### src/rtl/log2_rr_sched_pkg.sv
// Purpose: shared defaults, FSM state encoding and constant helpers for the log2 scheduler.
// Latency: n/a (types and constants only).
// Backpressure: n/a.
package log2_pkg;

  localparam int BIT_IN_DEF  = 12;
  localparam int BIT_OUT_DEF = 4;

  typedef enum logic [1:0] {
    IDLE = 2'd0,
    CALC = 2'd1,
    RESP = 2'd2
  } state_t;

  // Ceiling log2 usable in parameter expressions
  function automatic int clog2(input int val);
    int r;
    r = 0;
    while ((1 << r) < val) r++;
    return r;
  endfunction

endpackage

### src/rtl/log2_rr_sched_if.sv
// Purpose: request/response bundle between requesting datapath blocks and the log2 scheduler.
// Latency: n/a (wiring only).
// Backpressure: request side valid/ready per requester, response side valid/ready per requester.
interface log2_rr_sched_if
  import log2_pkg::*;
#(
  parameter int NREQ    = 4,
  parameter int BIT_IN  = BIT_IN_DEF,
  parameter int BIT_OUT = BIT_OUT_DEF
);

  logic [NREQ-1:0]        Req_Valid;
  logic [NREQ*BIT_IN-1:0] Req_Data;
  logic [NREQ-1:0]        Req_Ready;
  logic [NREQ-1:0]        Rsp_Valid;
  logic [NREQ-1:0]        Rsp_Ready;
  logic [BIT_OUT-1:0]     Rsp_Data;
  logic                   Rsp_Zero;

  // Requester side
  modport master (
    output Req_Valid, Req_Data, Rsp_Ready,
    input  Req_Ready, Rsp_Valid, Rsp_Data, Rsp_Zero
  );

  // Scheduler side
  modport slave (
    input  Req_Valid, Req_Data, Rsp_Ready,
    output Req_Ready, Rsp_Valid, Rsp_Data, Rsp_Zero
  );

endinterface

### src/rtl/log2_rr_sched_core.sv
// Purpose: floor-log2 of one latched operand via priority encoder, with zero flag.
// Latency: LAT register stages after the operand register; final stage loads on resLoad.
// Backpressure: none; result register holds its value until the next resLoad.
module log2_core
  import log2_pkg::*;
#(
  parameter int BIT_IN  = BIT_IN_DEF,
  parameter int BIT_OUT = BIT_OUT_DEF,
  parameter int LAT     = 1
) (
  input  logic               Clk,
  input  logic               Rst,
  input  logic               opLoad,
  input  logic [BIT_IN-1:0]  opData,
  input  logic               resLoad,
  output logic [BIT_OUT-1:0] resData,
  output logic               resZero
);

  if (BIT_OUT != clog2(BIT_IN)) begin : gBadOut
    $error("log2_core: BIT_OUT must equal clog2(BIT_IN)");
  end
  if (LAT < 1 || LAT > 3) begin : gBadLat
    $error("log2_core: LAT must be 1..3");
  end

  logic [BIT_IN-1:0]  opReg;
  logic [BIT_OUT-1:0] encData;
  logic               encZero;
  logic [BIT_OUT-1:0] tapData;
  logic               tapZero;

  // Operand register, captured on the accepting handshake
  always_ff @(posedge Clk) begin
    if (Rst) opReg <= '0;
    else if (opLoad) opReg <= opData;
  end

  // Priority encoder: highest set bit wins; zero operand yields 0 with flag
  always_comb begin
    encData = '0;
    for (int i = 0; i < BIT_IN; i++) begin
      if (opReg[i]) encData = BIT_OUT'(i);
    end
    encZero = ~|opReg;
  end

  if (LAT == 1) begin : gNoPipe
    assign tapData = encData;
    assign tapZero = encZero;
  end else begin : gPipe
    logic [BIT_OUT-1:0] stgData [1:LAT-1];
    logic               stgZero [1:LAT-1];
    // Free-running intermediate stages; operand is stable while they fill
    always_ff @(posedge Clk) begin
      if (Rst) begin
        for (int j = 1; j < LAT; j++) begin
          stgData[j] <= '0;
          stgZero[j] <= 1'b0;
        end
      end else begin
        stgData[1] <= encData;
        stgZero[1] <= encZero;
        for (int j = 2; j < LAT; j++) begin
          stgData[j] <= stgData[j-1];
          stgZero[j] <= stgZero[j-1];
        end
      end
    end
    assign tapData = stgData[LAT-1];
    assign tapZero = stgZero[LAT-1];
  end

  // Result register: loads once per operation, otherwise holds the last result
  always_ff @(posedge Clk) begin
    if (Rst) begin
      resData <= '0;
      resZero <= 1'b0;
    end else if (resLoad) begin
      resData <= tapData;
      resZero <= tapZero;
    end
  end

endmodule

### src/rtl/log2_rr_sched.sv
// Purpose: round-robin scheduler sharing one floor-log2 core among NREQ requesters.
// Latency: handshake in cycle t -> Rsp_Valid in cycle t+1+LAT; one operation in flight.
// Backpressure: Req_Ready only in IDLE; response held until the owner's Rsp_Ready.
module log2_rr_sched
  import log2_pkg::*;
#(
  parameter int NREQ    = 4,
  parameter int BIT_IN  = BIT_IN_DEF,
  parameter int BIT_OUT = BIT_OUT_DEF,
  parameter int LAT     = 1
) (
  input  logic           Clk,
  input  logic           Rst,
  log2_rr_sched_if.slave bus,
  output logic           Busy
);

  if (NREQ < 2 || NREQ > 8) begin : gBadReq
    $error("log2_rr_sched: NREQ must be 2..8");
  end

  localparam int IDW = clog2(NREQ);
  localparam int CW  = 2;

  state_t          state;
  logic [CW-1:0]   cnt;
  logic [IDW-1:0]  owner;
  logic [IDW-1:0]  rrPtr;
  logic [IDW-1:0]  winId;
  logic            anyReq;
  logic [NREQ-1:0] reqReady;
  logic [NREQ-1:0] rspValidQ;
  logic            busyQ;
  logic            accept;
  logic            resLoad;
  logic [BIT_IN-1:0] opSel;

  // Round-robin search starting at rrPtr, ascending with wrap
  always_comb begin
    int idx;
    idx    = 0;
    winId  = '0;
    anyReq = 1'b0;
    for (int k = 0; k < NREQ; k++) begin
      idx = int'(rrPtr) + k;
      if (idx >= NREQ) idx = idx - NREQ;
      if (!anyReq && bus.Req_Valid[idx]) begin
        anyReq = 1'b1;
        winId  = IDW'(idx);
      end
    end
  end

  // Grant is combinational so the winner's handshake completes in the IDLE cycle
  always_comb begin
    reqReady = '0;
    if (state == IDLE && anyReq) reqReady[winId] = 1'b1;
  end

  assign accept  = (state == IDLE) && anyReq;
  assign resLoad = (state == CALC) && (cnt == CW'(1));
  assign opSel   = bus.Req_Data[int'(winId)*BIT_IN +: BIT_IN];

  // Scheduler FSM: owner tracking, latency count, response valid and pointer update
  always_ff @(posedge Clk) begin
    if (Rst) begin
      state     <= IDLE;
      cnt       <= '0;
      owner     <= '0;
      rrPtr     <= '0;
      rspValidQ <= '0;
      busyQ     <= 1'b0;
    end else begin
      case (state)
        IDLE: begin
          if (anyReq) begin
            owner <= winId;
            cnt   <= CW'(LAT);
            state <= CALC;
            busyQ <= 1'b1;
          end
        end
        CALC: begin
          cnt <= cnt - 1'b1;
          if (cnt == CW'(1)) begin
            state     <= RESP;
            rspValidQ <= NREQ'(1) << owner;
          end
        end
        RESP: begin
          // Only the owner's ready counts; other requesters cannot retire this result
          if (bus.Rsp_Ready[owner]) begin
            rspValidQ <= '0;
            rrPtr     <= (int'(owner) == NREQ - 1) ? '0 : owner + 1'b1;
            state     <= IDLE;
            busyQ     <= 1'b0;
          end
        end
        default: begin
          state     <= IDLE;
          rspValidQ <= '0;
          busyQ     <= 1'b0;
        end
      endcase
    end
  end

  log2_core #(
    .BIT_IN  (BIT_IN),
    .BIT_OUT (BIT_OUT),
    .LAT     (LAT)
  ) uCore (
    .Clk     (Clk),
    .Rst     (Rst),
    .opLoad  (accept),
    .opData  (opSel),
    .resLoad (resLoad),
    .resData (bus.Rsp_Data),
    .resZero (bus.Rsp_Zero)
  );

  assign bus.Req_Ready = reqReady;
  assign bus.Rsp_Valid = rspValidQ;
  assign Busy          = busyQ;

endmodule

### src/flat_wrapper.sv
// flat-port wrapper written by rule: the top's interface ports become plain ports
module log2_rr_sched_flat import log2_pkg::*;
#(
  parameter int NREQ    = 4,
  parameter int BIT_IN  = BIT_IN_DEF,
  parameter int BIT_OUT = BIT_OUT_DEF,
  parameter int LAT     = 1
)
  (Clk, Rst, Busy, bus_Req_Valid, bus_Req_Data, bus_Rsp_Ready, bus_Req_Ready, bus_Rsp_Valid, bus_Rsp_Data, bus_Rsp_Zero);
  log2_rr_sched_if #(.NREQ(NREQ), .BIT_IN(BIT_IN), .BIT_OUT(BIT_OUT)) bus_i ();
  input  logic Clk;
  input  logic Rst;
  output logic Busy;
  input wire logic [$bits(bus_i.Req_Valid)-1:0] bus_Req_Valid;
  input wire logic [$bits(bus_i.Req_Data)-1:0] bus_Req_Data;
  input wire logic [$bits(bus_i.Rsp_Ready)-1:0] bus_Rsp_Ready;
  output wire logic [$bits(bus_i.Req_Ready)-1:0] bus_Req_Ready;
  output wire logic [$bits(bus_i.Rsp_Valid)-1:0] bus_Rsp_Valid;
  output wire logic [$bits(bus_i.Rsp_Data)-1:0] bus_Rsp_Data;
  output wire logic [$bits(bus_i.Rsp_Zero)-1:0] bus_Rsp_Zero;
  assign bus_i.Req_Valid = bus_Req_Valid;
  assign bus_i.Req_Data = bus_Req_Data;
  assign bus_i.Rsp_Ready = bus_Rsp_Ready;
  assign bus_Req_Ready = bus_i.Req_Ready;
  assign bus_Rsp_Valid = bus_i.Rsp_Valid;
  assign bus_Rsp_Data = bus_i.Rsp_Data;
  assign bus_Rsp_Zero = bus_i.Rsp_Zero;
  log2_rr_sched #(.NREQ(NREQ), .BIT_IN(BIT_IN), .BIT_OUT(BIT_OUT), .LAT(LAT)) u_core (.Clk(Clk), .Rst(Rst), .bus(bus_i), .Busy(Busy));
endmodule
### config.mk
export PLATFORM = ihp-sg13g2
export DESIGN_NAME = log2_rr_sched_flat
export DESIGN_NICKNAME = d
export VERILOG_FILES = /design/src/rtl/log2_rr_sched_pkg.sv /design/src/rtl/log2_rr_sched_if.sv /design/src/rtl/log2_rr_sched_core.sv /design/src/rtl/log2_rr_sched.sv /design/src/flat_wrapper.sv
export SDC_FILE = /design/constraint.sdc
export NUM_CORES = 1
export LEC_CHECK = 0
export ABC_AREA = 0
export BUFFER_PORTS_ARGS = -buffer_cell sg13g2_buf_2
export CORE_MARGIN = 18
export CORE_UTILIZATION = 56
export DETAILED_ROUTE_END_ITERATION = 10
export GPL_ROUTABILITY_DRIVEN = 0
export GPL_TIMING_DRIVEN = 0
export PLACE_DENSITY = 0.86
export RECOVER_POWER = 50
export SLEW_MARGIN = 5
export SYNTH_ARGS = -nofsm -noshare
export SYNTH_HDL_FRONTEND = slang
export SYNTH_SLANG_ARGS = --single-unit
### constraint.sdc
create_clock -name Clk -period 2.7 [get_ports Clk]
set_clock_uncertainty 0.1 [all_clocks]
set_input_delay 0.54 -clock Clk [delete_from_list [all_inputs] [get_ports Clk]]
set_output_delay 0.54 -clock Clk [all_outputs]
set_load 0.02 [all_outputs]
==> metrics, run 1 <==
DR iter-0 viols=57; Final TNS setup=0 ns; final cell count without fillers=326; Avg Inst Size Synth=16.5 um^2; share of cells above drive strength 1=0.270; Top Metal Used=Metal4; DR vias/cell=5.28; top-area cell type share of the netlist area=0.431; Yosys Warn Count=1; post-synthesis sequential area ratio=0.431; overflow left after global routing=0; CTS Buf Count=9; crit-path max FO=8; Global Route Usage Sum=0.0813; Metal2 wire length=4200 um; CP Data Required Time=2.06 ns; detailed-route DRC error count=0; outcome=complete, no violations; crit path DAT=1.68 ns; dpl cell area=4320 um^2; MaxCap Viol Count=0; Syn Std Cell Area=3410 um^2; Post-CTS Setup Repair Bufs=0; WL final=7250 um; H-tree depth=3; Final ANT Viol Nets=0; top-count cell post-synth=nand2_1; die area=13,000 um^2; PwrDens=250 nW/um^2; type of the worst setup path=in2out; Min-Delay Path Class=reg2reg; ANT cells=0; synth top area cells=dfrbpq_1 43%, mux2_2 8.2%, nand2_1 7.2%; die width=114 um; #FFs+latches synth=30; PortBufs=70; antenna violations before repair=0; Post-synth top cells=34 x nand2_1, 30 x dfrbpq_1, 26 x nor2_1, 15 x a21oi_1, 14 x mux2_2; Worst Max-Slew Pin Slew=0.324 ns; post-route cell area=4420 um^2; max-fanout violation count=0; routed length per instance=22.2 um; CTS tree=built; drt pass-1 iters=4; Metal3 wire len=2830 um; post-DP HPWL=6110 um; Layout area overhead=29.6%; Die H=114 um; crit end category=output pin; Post-synth top flop=dfrbpq_1; Tapcell Cnt=0; via count=1,722; register clock-pin slew on the reported worst setup and hold paths=0.04 ns; largest area contributor in the netlist=dfrbpq_1; Max Freq=0.431 GHz; post-synthesis instance total=207; Compound-Gate Fraction of Synth Area=0.117; post-CTS sizing=0; Initial Utilization=0.580; worst-case clock buffer depth=2; standard-cell rows=20; fin crit share=0.860; TritonCTS Sinks=30; Max IR drop VDD=1700 uV; Final setup viols=0; Yosys cell types=30; hold buffers post-CTS=0; multiplexer area fraction after synthesis=0.152; largest net degree at the start of global routing=9; xor and xnor area share after synthesis=0.00426; worst skew pair latency=0.22 ns; Startpoint Class=primary input; Slew HR=0.871; vias in the first global route=1,834; Slew Limit Fails=0; core area=5880 um^2; Post-Place Cells=315; Final Power=1.10 mW; Tmin final=2.32 ns; RSZ-0062 raised after global routing=false; Final Hold Viols=0; I/O pins=72; root buf cell=buf_4; nets@finish=384; wire length on Metal4=212 um; leakage=116 nW; post-synthesis simple-gate area fraction=0.223; wire length of the first global-routing pass=11,400 um; largest family of logic cells by synthesized area=simple AND/OR/NAND/NOR gates
area by class of cell:
class | count | area (um^2)
buffer | 10 | 191
clock buffer | 9 | 131
clock inverter | 2 | 10.9
fill | 284 | 1460
inverter | 9 | 49.0
multi-input combinational | 157 | 1670
sequential | 30 | 1470
tie | 30 | 218
timing repair buffer | 79 | 680
layer usage:
| layer | up-vias | track usage |
|---|---|---|
| Metal5 | - | 0 |
| Metal4 | 0 | 0.00112 |
| Metal2 | 724 | 0.220 |
| Metal1 | 958 | - |
| Metal3 | 40 | 0.117 |
worst max-delay path, stage by stage:
cell      delay, ns
buf_1          0.08
mux2_1         0.12
a221oi_1       0.18
buf_8          0.15
buf_16         0.08
buf_1          0.20
nand2_1        0.13
nor2_1         0.08
buf_2          0.12
power breakdown:
part	total, mW	switching, mW	internal (mW)
Sequential	0.673	0.0211	0.652
Clock	0.228	0.104	0.124
Combinational	0.204	0.0963	0.108
through the flow:
stage,hold slack [ns],setup WS (ns),util
after floorplan,0.191,0.790,-
after global placement,0.173,0.658,0.724
after detailed placement,0.176,0.385,0.735
after CTS,0.187,0.383,0.759
after global routing,0.208,0.277,0.752
final,0.181,0.378,0.752
cell families (layout without fill, tap and decap cells):
group | count (synthesis) | in the layout
buffers and inverters | 19 | 109
flip-flops | 30 | 30
AO/OA/AOI/OAI | 39 | 39
multiplexers | 26 | 26
AND/OR/NAND/NOR | 91 | 91
XOR/XNOR | 1 | 1
other | 1 | 30
layout by cell type (no fill, tap or decap), types with 2 or more instances in the layout:
| cell | netlist | layout |
|---|---|---|
| a221oi_1 | 3 | 3 |
| nand3b_1 | 2 | 2 |
| dfrbpq_1 | 30 | 30 |
| nand3_1 | 2 | 2 |
| nand2b_1 | 6 | 6 |
| mux2_2 | 14 | 14 |
| o21ai_1 | 6 | 6 |
| mux2_1 | 11 | 11 |
| nor3_1 | 9 | 10 |
| inv_1 | 9 | 11 |
| nor4_1 | 3 | 4 |
| a21oi_1 | 15 | 15 |
| a22oi_1 | 13 | 13 |
| nor2b_1 | 4 | 4 |
| a21o_1 | 2 | 2 |
| buf_8 | 2 | 2 |
| buf_4 | 1 | 10 |
| nor2_1 | 26 | 26 |
| tiehi | 1 | 30 |
| buf_2 | 1 | 60 |
| nand2_1 | 34 | 35 |
| buf_16 | 2 | 2 |
| buf_1 | 4 | 24 |
state kept, by name, indices dropped and copies added, names as in the netlist:
register and count:
u_core.uCore.resData 4, u_core.Busy 1, u_core.bus.Rsp_Valid 4, u_core.rrPtr 2, u_core.uCore.resZero 1, u_core.uCore.opReg 12
u_core.owner 2, u_core.state 2, u_core.cnt 2
worst paths after layout:
check                                              from                      end  slack (ns)  depth (start not counted)
worst max-delay path                   bus_Req_Valid[2]         bus_Req_Ready[3]        0.38                          9
worst min-delay path            u_core.bus.Rsp_Valid[2]  u_core.bus.Rsp_Valid[2]        0.18                          2
worst max register to register          u_core.rrPtr[1]   u_core.uCore.opReg[10]        1.08                          8
worst min register to register  u_core.bus.Rsp_Valid[2]  u_core.bus.Rsp_Valid[2]        0.18                          2
(Power assumes the default switching activity.)
==> run 2, diff against run 1 <==
--- a/config.mk
+++ b/config.mk
@@ -13,7 +13,6 @@
 export GPL_ROUTABILITY_DRIVEN = 0
 export GPL_TIMING_DRIVEN = 0
 export PLACE_DENSITY = 0.86
-export RECOVER_POWER = 50
 export SLEW_MARGIN = 5
 export SYNTH_ARGS = -nofsm -noshare
 export SYNTH_HDL_FRONTEND = slang
==> run 2 against run 1 <==
Compared with the run above: critical path depth unchanged; die area unchanged; clock-buffer cell count is the same; critical path type unchanged; largest power group unchanged.
==> metrics, run 2 (synthesis gave the netlist of run 1 again) <==
outcome=complete, no violations; H-tree depth=3; hold buffers post-CTS=0; Final setup viols=0; Reg2Reg Depth=8; RSZ-0062 raised after global routing=false; gr busiest metal=Metal2; Tapcell Cnt=0; GR Util Metal2=0.220; largest net degree at the start of global routing=9; nets@finish=384; Max Freq=0.433 GHz; CP Data Required Time=2.06 ns; detailed-route DRC error count=0; post-CTS sizing=0; most common cell after layout, fill and taps aside=buf_2; Initial Utilization=0.580; Worst R2R End=u_core.uCore.opReg[10]; CTS Buf Count=9; wire length of the first global-routing pass=11,400 um; Fillers=279; Post-CTS Setup Repair Bufs=0; WL final=7260 um; Slew HR=0.906; post-DP HPWL=6110 um; max-fanout violation count=0; crit path DAT=1.67 ns; fin crit share=0.855; highest-count cells in the layout ignoring fill and taps=71 x buf_2, 34 x nand2_1, 30 x dfrbpq_1, 30 x tiehi, 26 x nor2_1; register share of total power=0.607; CP Depth=9; pre-CTS WS=0.385 ns; Die H=114 um; CP Buf/Inv Count=5; die width=114 um; worst-case clock buffer depth=2; die area=13,000 um^2; Final ANT Viol Nets=0; Logic pwr share=0.187; GR Util Metal4=0.00112; PwrDens=248 nW/um^2; root buf cell=buf_4; MaxCap Viol Count=0; I/O pins=72; Layout area overhead=30.9%; hold depth=2; via count=1,729; standard-cell rows=20; Pint=0.886 mW; worst skew pair latency=0.22 ns; Storage cell area=1470 um^2; PortBufs=70; share of cells above drive strength 1=0.313; Clock Power Share=0.206; crit-path max FO=8; DR iter-0 viols=66; TritonCTS Sinks=30; slowest CP cell=buf_1; P_sw=0.223 mW; Largest register FFs=12; Global Route Usage Sum=0.0813; leakage=115 nW; post-route setup slack=0.391 ns; Tmin final=2.31 ns; core area=5880 um^2; Final TNS setup=0 ns; ANT cells=0; Metal3 usage=0.117; Min-Delay Path Class=reg2reg; Final Hold Viols=0; Hold Path End=u_core.bus.Rsp_Valid[2]; type of the worst setup path=in2out; drt pass-1 iters=4; crit end category=output pin; critical path, cell by cell=buf_2, mux2_1, a221oi_1, buf_8, buf_16, buf_1, nand2_1, nor2_1, buf_2; antenna violations before repair=0; Max IR drop VDD=1690 uV; register clock-pin slew on the reported worst setup and hold paths=0.04 ns; DR vias/cell=5.30; Slew Limit Fails=0; vias in the first global route=1,834; most frequent CP cell=buf_2; Startpoint Class=primary input; RR Startpoint=u_core.rrPtr[1]; overflow left after global routing=0; routed length per instance=22.3 um; r2r setup slk=1.08 ns; Largest Register=u_core.uCore.opReg; CP top delay family=buffers and inverters; Worst Max-Slew Pin Slew=0.237 ns; min-delay src=u_core.bus.Rsp_Valid[2]; multi-input gate area in the final layout=1690 um^2; Sw Share=0.201; CTS tree=built; crit-path max cell delay=0.20 ns
-- run 2: cell count changes in the layout (fill, tap and decap cells not counted) --
cell and delta:
nand2_1 -1, nor3_1 -1, nor4_1 -1, nor4_2 +1
buf_1 -11, nor3_2 +1, buf_2 +11, nand2_2 +1
-- run 2: power groups by stage --
| stage | logic, mW | clock network (mW) | registers (mW) |
|---|---|---|---|
| floorplan | 0.136 | 0 | 0.678 |
| global placement | 0.197 | 0 | 0.678 |
| detailed placement | 0.206 | 0 | 0.680 |
| CTS | 0.207 | 0.233 | 0.673 |
| global route | 0.228 | 0.256 | 0.677 |
| finish | 0.207 | 0.228 | 0.673 |
-- run 2: layout make-up --
| class | instances | area share |
|---|---|---|
| Buffer | 10 | 0.0427 |
| Clock buffer | 9 | 0.0293 |
| Clock inverter | 2 | 0.00244 |
| Inverter | 9 | 0.0110 |
| Multi-Input combinational cell | 157 | 0.380 |
| Sequential cell | 30 | 0.329 |
| Tie cell | 30 | 0.0488 |
| Timing Repair Buffer | 79 | 0.157 |
-- run 2: metal layers --
layer	vias to the layer above	wire (um)
Metal5	-	0
Metal4	0	187
Metal3	41	2850
Metal2	730	4210
Metal1	958	-
-- run 2: worst max-delay path by stage --
stage / from / to / slack [ns]
global route: bus_Req_Valid[2] / bus_Req_Ready[3] / 0.30
floorplan: bus_Req_Valid[0] / bus_Req_Ready[1] / 0.79
CTS: bus_Req_Valid[2] / bus_Req_Ready[1] / 0.38
detailed placement: bus_Req_Valid[2] / bus_Req_Ready[1] / 0.39
finish: bus_Req_Valid[2] / bus_Req_Ready[3] / 0.39
global placement: bus_Req_Valid[0] / bus_Req_Ready[3] / 0.66
-- run 2: metrics by stage --
step	hold WS [ns]	power, mW	util	cells	cell area (um^2)
finish	0.182	1.11	0.759	326	4460
global route	0.209	1.16	0.759	326	4460
CTS	0.187	1.11	0.759	326	4460
detailed placement	0.176	0.886	0.735	315	4320
global placement	0.173	0.875	0.724	306	4260
floorplan	0.191	0.814	-	236	3620
-- run 2: worst min-delay path: cells and delay by family, from the launching register on --
| kind | cells | cell delay (ns) |
|---|---|---|
| and+or+nand+nor | 1 | 0.03 |
| DFF | 1 | 0.18 |
| AOI/OAI and AO/OA | 1 | 0.04 |
==> run 3, diff against run 2 <==
--- a/config.mk
+++ b/config.mk
@@ -7,7 +7,8 @@
 export LEC_CHECK = 0
 export ABC_AREA = 0
 export BUFFER_PORTS_ARGS = -buffer_cell sg13g2_buf_2
-export CORE_MARGIN = 18
+export CAP_MARGIN = 0
+export CORE_MARGIN = 22
 export CORE_UTILIZATION = 56
 export DETAILED_ROUTE_END_ITERATION = 10
 export GPL_ROUTABILITY_DRIVEN = 0
==> run 3 against run 2 <==
Compared with the run above: die area increased by 15%; flip-flop and latch count stayed put; critical path depth unchanged; critical path type unchanged; wire length rose by 4.7%; fmax shrank 1.0%; non-clock buffer count unchanged; first-iteration DRC count is 14% higher; sequential share of layout area did not move; largest power group unchanged; total power fell by 0.50%.
==> metrics, run 3 (synthesis gave the netlist of run 1 again) <==
antenna violations before repair=0; worst-case clock buffer depth=2; Final setup viols=0; standard-cell rows=20; die area=14,900 um^2; Tmin final=2.33 ns; detailed-route DRC error count=0; die width=122 um; P_sw=0.217 mW; root buf cell=buf_4; Final Util=0.759; MaxCap Viol Count=0; Initial Utilization=0.580; CP Data Required Time=2.06 ns; CTS tree=built; Startpoint Class=primary input; routed length per instance=23.3 um; drt pass-1 iters=4; Max Freq=0.429 GHz; largest net degree at the start of global routing=9; post-route setup slack=0.367 ns; RSZ-0062 raised after global routing=false; Final ANT Viol Nets=0; crit-path max cell delay=0.20 ns; Final TNS setup=0 ns; Pint=0.886 mW; highest-count cells in the layout ignoring fill and taps=71 x buf_2, 34 x nand2_1, 30 x dfrbpq_1, 30 x tiehi, 26 x nor2_1; critical path, cell by cell=buf_2, mux2_1, a221oi_1, buf_8, buf_16, buf_1, nand2_1, nor2_1, buf_2; Sw Share=0.197; PwrDens=247 nW/um^2; CP top delay family=buffers and inverters; Post-CTS Setup Repair Bufs=0; Slew Limit Fails=0; crit-path max FO=8; crit end category=output pin; pre-CTS WS=0.367 ns; overflow left after global routing=0; Final Power=1.10 mW; Worst Max-Slew Pin Slew=0.221 ns; ANT cells=0; register share of total power=0.610; Global Route Usage Sum=0.0758; max-fanout violation count=0; Clock Power Share=0.201; Min-Delay Path Class=reg2reg; core area=5880 um^2; Layout area overhead=30.9%; wire length of the first global-routing pass=11,900 um; via count=1,759; Largest Register=u_core.uCore.opReg; most frequent CP cell=buf_2; TritonCTS Sinks=30; nets@finish=384; hold buffers post-CTS=0; Die H=122 um; slowest CP cell=buf_1; register clock-pin slew on the reported worst setup and hold paths=0.03 ns; post-CTS sizing=0; outcome=complete, no violations; I/O pins=72; leakage=118 nW; type of the worst setup path=in2out; most common cell after layout, fill and taps aside=buf_2; Final Hold Viols=0; DR iter-0 viols=75; vias in the first global route=1,887; worst skew pair latency=0.21 ns; Slew HR=0.912; CTS Buf Count=9; PortBufs=70; DR vias/cell=5.40; fin crit share=0.864; Tapcell Cnt=0; share of cells above drive strength 1=0.313; post-DP HPWL=6420 um; WL final=7600 um; CP Buf/Inv Count=5; H-tree depth=3; Largest register FFs=12; crit path DAT=1.69 ns; Logic pwr share=0.189; Max IR drop VDD=2930 uV
-- run 3: layout make-up --
class                   count  area, um^2
plain buffers              10         191
tie cells                  30         218
inverters                   9        49.0
flip-flops and latches     30        1470
clock buffers               9         131
repair buffers             79         700
fillers                   275        1420
multi-input cells         157        1690
clock inverters             2        10.9
-- run 3: power by group through the flow --
stage / sequential (mW) / combinational [mW] / clock (mW)
2_1_floorplan: 0.678 / 0.136 / 0
5_1_grt: 0.676 / 0.230 / 0.249
6_report: 0.674 / 0.208 / 0.222
4_1_cts: 0.674 / 0.208 / 0.228
3_5_place_dp: 0.679 / 0.206 / 0
3_3_place_gp: 0.678 / 0.198 / 0
-- run 3: routing by layer --
metal | part of all wire | global-route usage | vias up | routed length (um)
Metal5 | 0 | 0 | - | 0
Metal2 | 0.56 | 0.202 | 766 | 4230
Metal4 | 0.024 | 0 | 0 | 185
Metal3 | 0.42 | 0.113 | 37 | 3180
Metal1 | - | - | 956 | -
-- run 3: through the flow --
step	hold WS (ns)	cell area (um^2)	instances
finish	0.184	4460	326
CTS	0.186	4460	326
detailed placement	0.176	4320	315
floorplan	0.191	3620	236
global placement	0.173	4260	306
global route	0.209	4460	326
-- run 3: worst min-delay path, cell delays in order, from the launching register on --
cell and delay, ns:
dfrbpq_1 0.18, nand2_1 0.04, o21ai_1 0.04
-- run 3: final timing paths --
path / from / to / slack, ns / cells after the start
setup / recovery: bus_Req_Valid[2] / bus_Req_Ready[3] / 0.37 / 9
hold reg to reg: u_core.bus.Rsp_Valid[3] / u_core.bus.Rsp_Valid[3] / 0.18 / 2
setup reg to reg: u_core.rrPtr[1] / u_core.uCore.opReg[4] / 1.05 / 8
hold / removal: u_core.bus.Rsp_Valid[3] / u_core.bus.Rsp_Valid[3] / 0.18 / 2
